$ cat src/rtl/scc_mem_arbiter.sv
// Arbitrates the single unified memory port between the scc fetch unit and its load/store unit.
// One transaction in flight; data wins unless a pending fetch has waited through MAX_DATA_STREAK data grants.
module scc_mem_arbiter #(
  parameter int ADDR_W          = 32,
  parameter int DATA_W          = 32,
  parameter int MEM_LAT         = 1,
  parameter int MAX_DATA_STREAK = 4
) (
  input  logic              clk,
  input  logic              rst,
  input  logic              clk_en,
  input  logic              halt,
  input  logic              if_req,
  input  logic [ADDR_W-1:0] if_addr,
  output logic              if_gnt,
  output logic              if_rvalid,
  output logic [DATA_W-1:0] if_rdata,
  input  logic              d_req,
  input  logic              d_we,
  input  logic [ADDR_W-1:0] d_addr,
  input  logic [DATA_W-1:0] d_wdata,
  output logic              d_gnt,
  output logic              d_rvalid,
  output logic [DATA_W-1:0] d_rdata,
  output logic [ADDR_W-1:0] mem_addr,
  output logic              mem_read,
  output logic              mem_write,
  output logic [DATA_W-1:0] mem_wdata,
  input  logic [DATA_W-1:0] mem_rdata,
  output logic              busy,
  output logic              err_misalign
);

  localparam int SW    = $clog2(MAX_DATA_STREAK + 1);
  localparam int CNT_W = $clog2(MEM_LAT + 1);
  localparam logic [SW-1:0]    STREAK_MAX = SW'(MAX_DATA_STREAK);
  localparam logic [CNT_W-1:0] LAT_INIT   = CNT_W'(MEM_LAT);

  typedef enum logic [1:0] {IDLE, ISSUE, WAIT, RESP} state_e;

  state_e              state_q;
  logic [SW-1:0]       streak_q;
  logic [CNT_W-1:0]    cnt_q;
  logic                own_data_q;
  logic                we_q;
  logic                mis_q;
  logic                if_gnt_q, d_gnt_q, if_rvalid_q, d_rvalid_q;
  logic                mem_read_q, mem_write_q, busy_q, err_q;
  logic [ADDR_W-1:0]   mem_addr_q;
  logic [DATA_W-1:0]   mem_wdata_q, if_rdata_q, d_rdata_q;

  logic                fetch_ok_s;
  logic                pick_fetch_s;
  logic                pick_data_s;
  logic                d_mis_s;

  // Arbitration: a starved fetch first, then data, then an ordinary fetch.
  always_comb begin
    fetch_ok_s   = if_req && !halt;
    d_mis_s      = (d_addr[1:0] != 2'b00);
    pick_fetch_s = 1'b0;
    pick_data_s  = 1'b0;
    if (fetch_ok_s && (streak_q == STREAK_MAX)) begin
      pick_fetch_s = 1'b1;
    end else if (d_req) begin
      pick_data_s = 1'b1;
    end else if (fetch_ok_s) begin
      pick_fetch_s = 1'b1;
    end else begin
      pick_fetch_s = 1'b0;
      pick_data_s  = 1'b0;
    end
  end

  // Transaction FSM; every output is registered and pulses default low each enabled cycle.
  always_ff @(posedge clk or negedge rst) begin
    if (!rst) begin
      state_q     <= IDLE;
      streak_q    <= '0;
      cnt_q       <= '0;
      own_data_q  <= 1'b0;
      we_q        <= 1'b0;
      mis_q       <= 1'b0;
      if_gnt_q    <= 1'b0;
      d_gnt_q     <= 1'b0;
      if_rvalid_q <= 1'b0;
      d_rvalid_q  <= 1'b0;
      mem_read_q  <= 1'b0;
      mem_write_q <= 1'b0;
      busy_q      <= 1'b0;
      err_q       <= 1'b0;
      mem_addr_q  <= '0;
      mem_wdata_q <= '0;
      if_rdata_q  <= '0;
      d_rdata_q   <= '0;
    end else if (clk_en) begin
      if_gnt_q    <= 1'b0;
      d_gnt_q     <= 1'b0;
      if_rvalid_q <= 1'b0;
      d_rvalid_q  <= 1'b0;
      mem_read_q  <= 1'b0;
      mem_write_q <= 1'b0;
      mem_addr_q  <= '0;
      mem_wdata_q <= '0;
      case (state_q)
        IDLE: begin
          if (pick_fetch_s) begin
            state_q    <= ISSUE;
            busy_q     <= 1'b1;
            if_gnt_q   <= 1'b1;
            mem_read_q <= 1'b1;
            mem_addr_q <= if_addr;
            own_data_q <= 1'b0;
            we_q       <= 1'b0;
            mis_q      <= 1'b0;
            streak_q   <= '0;
          end else if (pick_data_s) begin
            state_q     <= ISSUE;
            busy_q      <= 1'b1;
            d_gnt_q     <= 1'b1;
            own_data_q  <= 1'b1;
            we_q        <= d_we;
            mis_q       <= d_mis_s;
            mem_addr_q  <= d_addr;
            mem_read_q  <= !d_we && !d_mis_s;
            mem_write_q <= d_we && !d_mis_s;
            mem_wdata_q <= d_we ? d_wdata : '0;
            if (d_mis_s) begin
              err_q <= 1'b1;
            end
            if (streak_q != STREAK_MAX) begin
              streak_q <= streak_q + SW'(1);
            end
          end else begin
            state_q <= IDLE;
            busy_q  <= 1'b0;
          end
        end
        ISSUE: begin
          if (we_q || mis_q) begin
            state_q <= IDLE;
            busy_q  <= 1'b0;
            // A misaligned load never touches memory but still owes the requester a response.
            if (mis_q && !we_q) begin
              d_rvalid_q <= 1'b1;
              d_rdata_q  <= '0;
            end
          end else begin
            state_q <= WAIT;
            cnt_q   <= LAT_INIT;
          end
        end
        WAIT: begin
          if (cnt_q == CNT_W'(1)) begin
            state_q <= RESP;
            if (own_data_q) begin
              d_rvalid_q <= 1'b1;
              d_rdata_q  <= mem_rdata;
            end else begin
              if_rvalid_q <= 1'b1;
              if_rdata_q  <= mem_rdata;
            end
          end else begin
            cnt_q <= cnt_q - CNT_W'(1);
          end
        end
        RESP: begin
          state_q <= IDLE;
          busy_q  <= 1'b0;
        end
        default: begin
          state_q <= IDLE;
          busy_q  <= 1'b0;
        end
      endcase
    end
  end

  assign if_gnt       = if_gnt_q;
  assign if_rvalid    = if_rvalid_q;
  assign if_rdata     = if_rdata_q;
  assign d_gnt        = d_gnt_q;
  assign d_rvalid     = d_rvalid_q;
  assign d_rdata      = d_rdata_q;
  assign mem_addr     = mem_addr_q;
  assign mem_read     = mem_read_q;
  assign mem_write    = mem_write_q;
  assign mem_wdata    = mem_wdata_q;
  assign busy         = busy_q;
  assign err_misalign = err_q;

endmodule

$ cat config.mk
export PLATFORM = ihp-sg13g2
export DESIGN_NAME = scc_mem_arbiter
export DESIGN_NICKNAME = d
export VERILOG_FILES = /design/src/rtl/scc_mem_arbiter.sv
export SDC_FILE = /design/constraint.sdc
export NUM_CORES = 1
export LEC_CHECK = 0
export ABC_AREA = 1
export ABC_CLOCK_PERIOD_IN_PS = 1120
export BUFFER_PORTS_ARGS = -buffer_cell sg13g2_buf_4
export CAP_MARGIN = 30
export CELL_PAD_IN_SITES_DETAIL_PLACEMENT = 1
export CELL_PAD_IN_SITES_GLOBAL_PLACEMENT = 1
export CORE_ASPECT_RATIO = 2
export CORE_MARGIN = 30
export CORE_UTILIZATION = 40
export CTS_BUF_LIST = sg13g2_buf_8
export DETAILED_ROUTE_END_ITERATION = 16
export GPL_TIMING_DRIVEN = 0
export PLACE_DENSITY_LB_ADDON = 0.1
export SLEW_MARGIN = 5
export SYNTH_ARGS = -nofsm -noshare
export SYNTH_HDL_FRONTEND = slang
export SYNTH_SLANG_ARGS = --single-unit
$ cat constraint.sdc
create_clock -name clk -period 1.12 [get_ports clk]
set_input_delay 0.168 -clock clk [delete_from_list [all_inputs] [get_ports clk]]
set_output_delay 0.168 -clock clk [all_outputs]
set_load 0.01 [all_outputs]
**Yosys cells after proc, flatten, opt, wreduce, memory -nomap -nowiden**

Cells that the tools add are included.

- $add $sub $neg: 2
- Equality and inequality tests: 10
- Mux-type cells: 56
- Bitwise logic cells: 2
- Reductions and logical operators: 24

Operators by type and width:

| cell | count |
|---|---|
| 32-bit 2-to-1 mux | 11 |
| 32-bit one-hot mux with 2 select lines | 1 |
| 1-bit 2-to-1 mux | 35 |
| 2-bit inequality test (second input constant) | 5 |
| 3-bit 2-to-1 mux | 3 |
| 3-bit AND reduction | 3 |
| 2-bit one-hot mux with 4 select lines | 1 |
| 4-bit AND reduction | 2 |
| 2-bit nonzero test | 4 |
| 6-bit AND reduction | 1 |
| 1-bit logical AND | 5 |
| 5-bit AND reduction | 1 |
| 2-bit equality test (second input constant) | 2 |
| 1-bit logical NOT | 4 |
| 2-bit 2-to-1 mux | 2 |
| 1-bit one-hot mux with 2 select lines | 2 |
| 3-bit by 1-bit adder with 3-bit output (second input constant) | 1 |
| 3-bit equality test (second input constant) | 1 |
| 3-bit inequality test (second input constant) | 1 |
| 1-bit one-hot mux with 3 select lines | 1 |
| 3-bit nonzero test | 1 |
| 2-bit by 1-bit equality test with 1-bit output (second input constant) | 1 |
| 2-bit logical NOT | 1 |
| 1-bit inverter | 2 |
| 3 further kinds | 3 |

- Register bits after elaboration: 145
- Input bits: 135
- Output and inout port bits: 136
- Word-level logic and storage cells: 112

**Logic depth before layout (Yosys ltp)**

Gate-level depths: netlist of run 1.

- Depth after elaboration: 7
- Mapped depth: 10
- Gate-level depth less buffers: 7

**Least setup slack after synthesis of run 1**

Ideal clock, no wire load.

- Path type: register to register
- From: register state_q[1]
- To: register d_rdata_q[22], in the netlist d_rdata[22]
- Arrival time: 0.824 ns
- Data required time: 1.001 ns
- Slack: 0.177 ns
- Cell stages (with the launch flop): 10
- Path buffers: 2
- Cells stage by stage: dfrbpq_1 -> inv_2 -> nor2_2 -> nand2_1 -> nand2_1 -> buf_8 -> nand2_2 -> buf_8 -> nand2_1 -> nand2_1

- Cells in the longest elaborated chain, start to end: 3

Ends and longest elaborated chain:

| element | RTL line | source |
|---|---|---|
| from (decl) | 41 | `state_e state_q;` |
| from (signal assigned) | 78 | `state_q <= IDLE;` |
| from (signal assigned) | 108 | `state_q <= ISSUE;` |
| from (signal assigned) | 118 | `state_q <= ISSUE;` |
| 2-bit by 1-bit equality test with 1-bit output or 2-bit equality test (tied branches) | 105 | `case (state_q)` |
| 2-bit inequality test (no line) or 2-bit nonzero test (tied branches) | n/a |  |
| 6-bit AND reduction (no line) | n/a |  |
| to (signal assigned) | 158 | `d_rdata_q <= mem_rdata;` |
| to (decl) | 50 | `logic [DATA_W-1:0] mem_wdata_q, if_rdata_q, d_rdata_q;` |

Several ways; a longest one is shown, not always the timed one.
A chain may end at the register's enable or synchronous reset.

**Worst setup path after layout of run 1**

- From: register state_q[0]
- To: register d_rdata_q[10], in the netlist d_rdata[10]

The elaborated chain is that of the path after synthesis.

==> results of run 1 <==
[state kept, by name, indices dropped and copies added (netlist names)]
register,count
d_rdata,32
if_rdata,32
mem_addr,32
mem_wdata,32
streak_q,3
state_q,2
busy,1
cnt_q,1
d_gnt,1
d_rvalid,1
err_misalign,1
if_gnt,1
if_rvalid,1
mem_read,1
mem_write,1
mis_q,1
own_data_q,1
we_q,1
[how the worst max path moves through the flow]
stage / to / slack, ns / from / depth (start not counted)
after floorplan: d_rdata[22] / 0.18 / state_q[1] / 9
after global placement: d_rdata[19] / -0.36 / rst / 1
after detailed placement: if_rdata[10] / -0.35 / state_q[1] / 9
after CTS: if_rdata[16] / -0.04 / state_q[0] / 9
after global routing: d_rdata[10] / -0.12 / state_q[0] / 9
final: d_rdata[10] / -0.05 / state_q[0] / 8
[metrics by stage]
step,hold slack [ns],total power [W],util [%],area (µm²),setup TNS (ns)
after global placement,0.2779,0.01370,52.70,16410,-40.82
after CTS,0.009241,0.01932,60.97,18980,-0.2078
after global routing,0.001077,0.02089,64.38,20040,-3.865
after detailed placement,0.2807,0.01396,54.43,16950,-38.77
final,0.02750,0.02013,64.38,20040,-0.4000
after floorplan,0.2650,0.01113,-,12520,0
[cell families after synthesis]
kind of cell,count (synthesis),synth area share (%)
DFF,145,56.74
buffers and inverters,135,8.841
and+or+nand+nor,476,31.01
AOI/OAI and AO/OA,45,3.290
xor gates and xnor gates,1,0.1159
[area by class of cell]
type	count	area share, %
clock buffers	49	5.766
multi-input cells	522	23.04
inverters	76	2.173
plain buffers	57	5.133
flip-flops and latches	145	35.45
clock inverters	15	0.4073
repair buffers	377	28.03
[report_power, final]
part           switching, W  total (W)  internal [W]
registers          0.000618    0.00963       0.00902
clock network       0.00181    0.00505       0.00324
logic               0.00246    0.00545       0.00298
[cell usage in the layout, fill, tap and decap left out, types with 14 or more instances in the layout]
cell type,instances
nor3_2,14
buf_2,22
dfrbpq_1,144
buf_16,22
nor2b_1,35
buf_1,72
nor2_1,34
inv_1,87
buf_4,282
nand4_1,35
nor3_1,20
nand3_1,69
buf_8,83
o21ai_1,37
nand2_2,57
nand2_1,196
[metal layers]
layer,vias to the layer above,track usage [%]
Metal3,130,14.55
Metal2,3474,26.03
Metal4,0,0.09824
Metal5,-,0
Metal1,3551,-
[synth_stat cells]
master / instances
o21ai_1: 37
inv_4: 1
nor2_1: 37
buf_8: 9
nand4_1: 35
buf_2: 23
nor2b_1: 35
inv_2: 3
buf_4: 9
buf_1: 18
a21o_1: 1
nand2_2: 1
inv_1: 72
xor2_1: 1
dfrbpq_1: 145
nor3_2: 1
and2_1: 1
nor2_2: 5
nand2b_1: 5
nor3_1: 33
nand3_1: 69
a21oi_1: 7
nand3b_1: 1
nor2b_2: 1
nand2_1: 252
[critical path: cells and delay by family (launching register included)]
| kind | cells | cell delay, ns |
|---|---|---|
| and+or+nand+nor | 3 | 0.28 |
| DFF | 1 | 0.18 |
| buffers and inverters | 4 | 0.51 |
| AOI/OAI and AO/OA | 1 | 0.08 |
[repair_timing]
item                       4_1_cts  5_1_grt
resized for setup               89      147
setup endpoints to repair      111      120
hold buffers                     0        2
hold endpoints to repair         0        2
setup buffers                   19       16
pin swaps                       12       26
==> results_dict.tcl, run 1 <==
set metrics [dict create \
    outcome "finished, violations left" \
    violations "max-fanout violations, negative setup slack" \
    antenna_cells 0 \
    syn_area_um2 12520 \
    rrSetupSlack_ns -0.05 \
    drt-metal2-wl_um 24950 \
    grt_pass1_vias 7444 \
    die_w_um 185.1 \
    crit_type "reg2reg" \
    tritoncts "built" \
    critPathArrivalTime_ns 1.35 \
    antenna_found_initial 0 \
    critPathMaxFanout 8 \
    syn_inst 802 \
    via_count 7155 \
    hpwl_um 33820 \
    htreeDepth 5 \
    nWellTaps 0 \
    maxSlewViolCount 0 \
    ys_types 25 \
    io_pins 271 \
    dr.max_layer_used "Metal4" \
    syn-num-nets 937 \
    clk_pin_slew_ns 0.03 \
    dpl.cell_count 1144 \
    fp.coreArea_um2 31140 \
    cpMaxStageDelayCell "dfrbpq_1" \
    finalNetCount 1363 \
    rows 66 \
    rsz0062_at_grt "yes" \
    wl_metal3_um 18420 \
    worst_slack_ns -0.04549 \
    layout.cells.non_filler 1241 \
    overflow 0 \
    period_needed_ns 1.165 \
    layout-drive-gt1-share_pct 39.81 \
    synth_top_area_cell "dfrbpq_1" \
    seqCellArea_um2 7105 \
    p_leak_nw 762.7 \
    hp-class "in2reg" \
    synthTopCellsByArea "dfrbpq_1 (57%), nand2_1 (15%), nand3_1 (5.0%)" \
    worst_pin_slew_ns 0.3021 \
    crit_path_cell_trace "buf_8 > nor2_2 > a21oi_1 > buf_4 > buf_2 > buf_4 > nand3_1 > nand2_2" \
    area_delta_synth_final_pct 60.10 \
    synth_area_per_cell_um2 15.61 \
    grt_usage_pct 9.895 \
    dr.first_iter.drc_count 329 \
    num-fill-cells 1980 \
    netlist.area_leader.share_pct 56.74 \
    rr_worst_depth 8 \
    worstSetupEndpointType "register" \
    fin_worst_skew_ns 0.01222 \
    metal4_length_um 1129 \
    multi_input_area_um2 4618 \
    worstPathRequired_ns 1.30 \
    whs_path_depth 3 \
    ys_warn_count 1 \
    relSlewSlack_pct 87.95 \
    gp_congestion 0.5648 \
    die_h_um 310.2 \
    max_stage_delay_ns 0.18 \
    post-route-period-util_pct 104.1 \
    drt-wirelength-per-cell_um 35.85 \
    firstDrtPassIters 4 \
    dieArea_um2 57410 \
    power_density_nw_per_um2 1004 \
    cts_buffers 49 \
    ys_seq_area_share_pct 56.74 \
    path_common_cell "buf_4" \
    fmax_mhz 858.0 \
    ant_nets 0 \
    drt-total-wl_um 44490 \
    drc 0 \
    hold_path_startpoint "d_wdata[7]" \
    drt-vias-per-instance 5.766 \
    cap_violations 0 \
    cts_root_buf "buf_8" \
    finalHoldViolCount 0 \
    worstSetupStartpointType "register" \
    setup_viol 28 \
    grt_max_degree 17 \
    grt_pass1_wl_um 61600 \
    pre_cts_slack_ns -0.3530 \
    timing.rr.start "state_q[0]" \
    drv_fanout 1 \
    whs_endpoint "mem_wdata[7]" \
    peakVddDrop_uv 20890 \
    synth-seq-cells 145 \
    numClockSinks 145 \
    port_buffers 268 \
    start_util_pct 40.21 \
    clock_latency_ns 0.31 \
    reg2reg_to "d_rdata[10]" \
    cts_buffer_depth 3 \
]
Note: power is estimated with default switching activity, not from simulation.
==> run 2: changes to the inputs <==
==> constraint.sdc (replaced) <==
create_clock -name clk -period 1.12 [get_ports clk]
set_input_delay 0.056 -clock clk [delete_from_list [all_inputs] [get_ports clk]]
set_output_delay 0.056 -clock clk [all_outputs]
set_load 0.01 [all_outputs]
==> run 2 against run 1 <==
  * The run still ends with max-fanout violations, negative setup slack unresolved
  * Clock-buffer cell count did not move
  * Critical path depth rose by 2
  * Sequential cell count did not move
  * Total power rose by 4.7%
  * Routed wire length rose by 25%
  * Utilization rose by 6.6 points
  * Register-to-register slack got worse by 0.05 ns
  * Global-route usage rose by 1.8 points
  * Die area did not move
  * Via count rose by 17%
  * Clock power rose by 3%
  * Critical path type unchanged
  * Highest routed layer is now Metal5
==> results_dict.tcl, run 2 (synthesis gave the netlist of run 1 again) <==
set metrics [dict create \
    die_h_um 310.2 \
    hpwl_um 33820 \
    most-common-layout-cells "buf_4 (287), nand2_1 (186), dfrbpq_1 (144), dlygate4sd3_1 (121), buf_8 (90)" \
    worstSetupEndpointType "register" \
    drt-wirelength-per-cell_um 40.80 \
    worstPathRequired_ns 1.29 \
    tritoncts "built" \
    fin_worst_skew_ns 0.02147 \
    rsz0062_at_grt "yes" \
    place_area_um2 16950 \
    layout-drive-gt1-share_pct 37.67 \
    rows 66 \
    crit_type "reg2reg" \
    grt_pass1_vias 8456 \
    post-route-period-util_pct 108.2 \
    clock_latency_ns 0.32 \
    cts_buffers 49 \
    switchingPower_w 0.005510 \
    ant_nets 0 \
    outcome "finished, violations left" \
    worst_slack_ns -0.09201 \
    intPower_w 0.01556 \
    drt-vias-per-instance 6.151 \
    fp.coreArea_um2 31140 \
    finalNetCount 1484 \
    clk_pin_slew_ns 0.03 \
    drc 0 \
    drv_fanout 1 \
    antenna_found_initial 0 \
    hp-class "in2reg" \
    worst_pin_slew_ns 0.3691 \
    area_delta_synth_final_pct 76.56 \
    firstDrtPassIters 5 \
    setup_viol 63 \
    period_needed_ns 1.212 \
    drt-total-wl_um 55580 \
    dr.first_iter.drc_count 583 \
    dieArea_um2 57410 \
    cts_root_buf "buf_8" \
    worst_hold_slack_ns 0.03292 \
    final_core_util_pct 71.00 \
    nWellTaps 0 \
    peakVddDrop_uv 23560 \
    pwr-share-comb_pct 29.1 \
    stdcell_area_um2 22100 \
    overflow 0 \
    htreeDepth 5 \
    maxSlewViolCount 0 \
    fmax_mhz 825.1 \
    grt_pass1_wl_um 73140 \
    via_count 8377 \
    start_util_pct 40.21 \
    critPathArrivalTime_ns 1.38 \
    cts_buffer_depth 3 \
    antenna_cells 0 \
    power.share.sequential_pct 46.2 \
    sw_frac_of_total_pct 26.15 \
    cap_violations 0 \
    port_buffers 268 \
    die_w_um 185.1 \
    numClockSinks 145 \
    power_density_nw_per_um2 953.2 \
    violations "max-fanout violations, negative setup slack" \
    p_leak_nw 661.2 \
    worstSetupStartpointType "register" \
    gp_congestion 0.5648 \
    grt_max_degree 17 \
    relSlewSlack_pct 85.28 \
    grt_usage_pct 11.72 \
    layout_commonest_cell "buf_4" \
    critPathMaxFanout 7 \
    io_pins 271 \
    pwr-share-clk_pct 24.6 \
    finalHoldViolCount 0 \
]
-- run 2: power by group through the flow --
| stage | clock (W) | combinational [W] | sequential, W |
|---|---|---|---|
| after floorplan | 0 | 0.00138 | 0.00974 |
| after global placement | 0 | 0.00414 | 0.00955 |
| after global routing | 0.00539 | 0.00652 | 0.00982 |
| after detailed placement | 0 | 0.00438 | 0.00958 |
| after CTS | 0.00504 | 0.00502 | 0.00954 |
| final | 0.00519 | 0.00614 | 0.00974 |
-- run 2: worst max-delay path, stage by stage (launching register included) --
cell and delay (ns):
dfrbpq_1 0.18, buf_8 0.08, nor2_2 0.10, nand4_1 0.12, buf_2 0.12, buf_8 0.08
buf_16 0.09, buf_16 0.08, buf_8 0.07, nand2_1 0.07, o21ai_1 0.09
-- run 2: layout make-up --
type	instances	area, µm²
Timing Repair Buffer	498	7635
Clock inverter	15	81.65
Multi-Input combinational cell	522	4705
Sequential cell	145	7105
Fill cell	1855	9030
Buffer	57	990.7
Inverter	76	431.8
Clock buffer	49	1156
-- run 2: per-layer routing --
layer / GRT usage, % / up-vias / share of wire (%) / routed length (µm)
Metal5: 0 / - / 0.032 / 18
Metal4: 0.4383 / 3 / 5.1 / 2857
Metal3: 16.06 / 305 / 39 / 21410
Metal2: 31.98 / 4270 / 56 / 31290
Metal1: - / 3799 / - / -
-- run 2: what timing repair did --
item                                    4_1_cts  5_1_grt
endpoints found under the setup margin      111      118
setup buffers                                19       18
endpoints found under the hold margin       110        1
pin swaps                                    12       39
hold buffers                                120        1
gates resized for setup                      89      168
-- run 2: path summary, 6_finish.rpt --
check / startpoint / to / slack [ns] / cells after the start
min in group asynchronous: rst / we_q / 0.31 / 3
max in group asynchronous: rst / mem_wdata[24] / 0.14 / 5
setup reg to reg: state_q[0] / if_rdata[7] / -0.09 / 10
hold / removal: clk_en / state_q[1] / 0.03 / 3
setup / recovery: state_q[0] / if_rdata[7] / -0.09 / 10
hold reg to reg: err_misalign / err_misalign / 0.29 / 1
-- run 2: per-stage QoR --
stage | TNS (ns) | cells | total power [W] | setup slack [ns]
finish | -1.895 | 1362 | 0.02107 | -0.09201
global route | -8.180 | 1362 | 0.02173 | -0.1489
CTS | -0.2080 | 1347 | 0.01960 | -0.03562
detailed placement | -24.67 | 1144 | 0.01396 | -0.3530
global placement | -24.57 | 1070 | 0.01370 | -0.2516
floorplan | 0 | 802 | 0.01113 | 0.1767
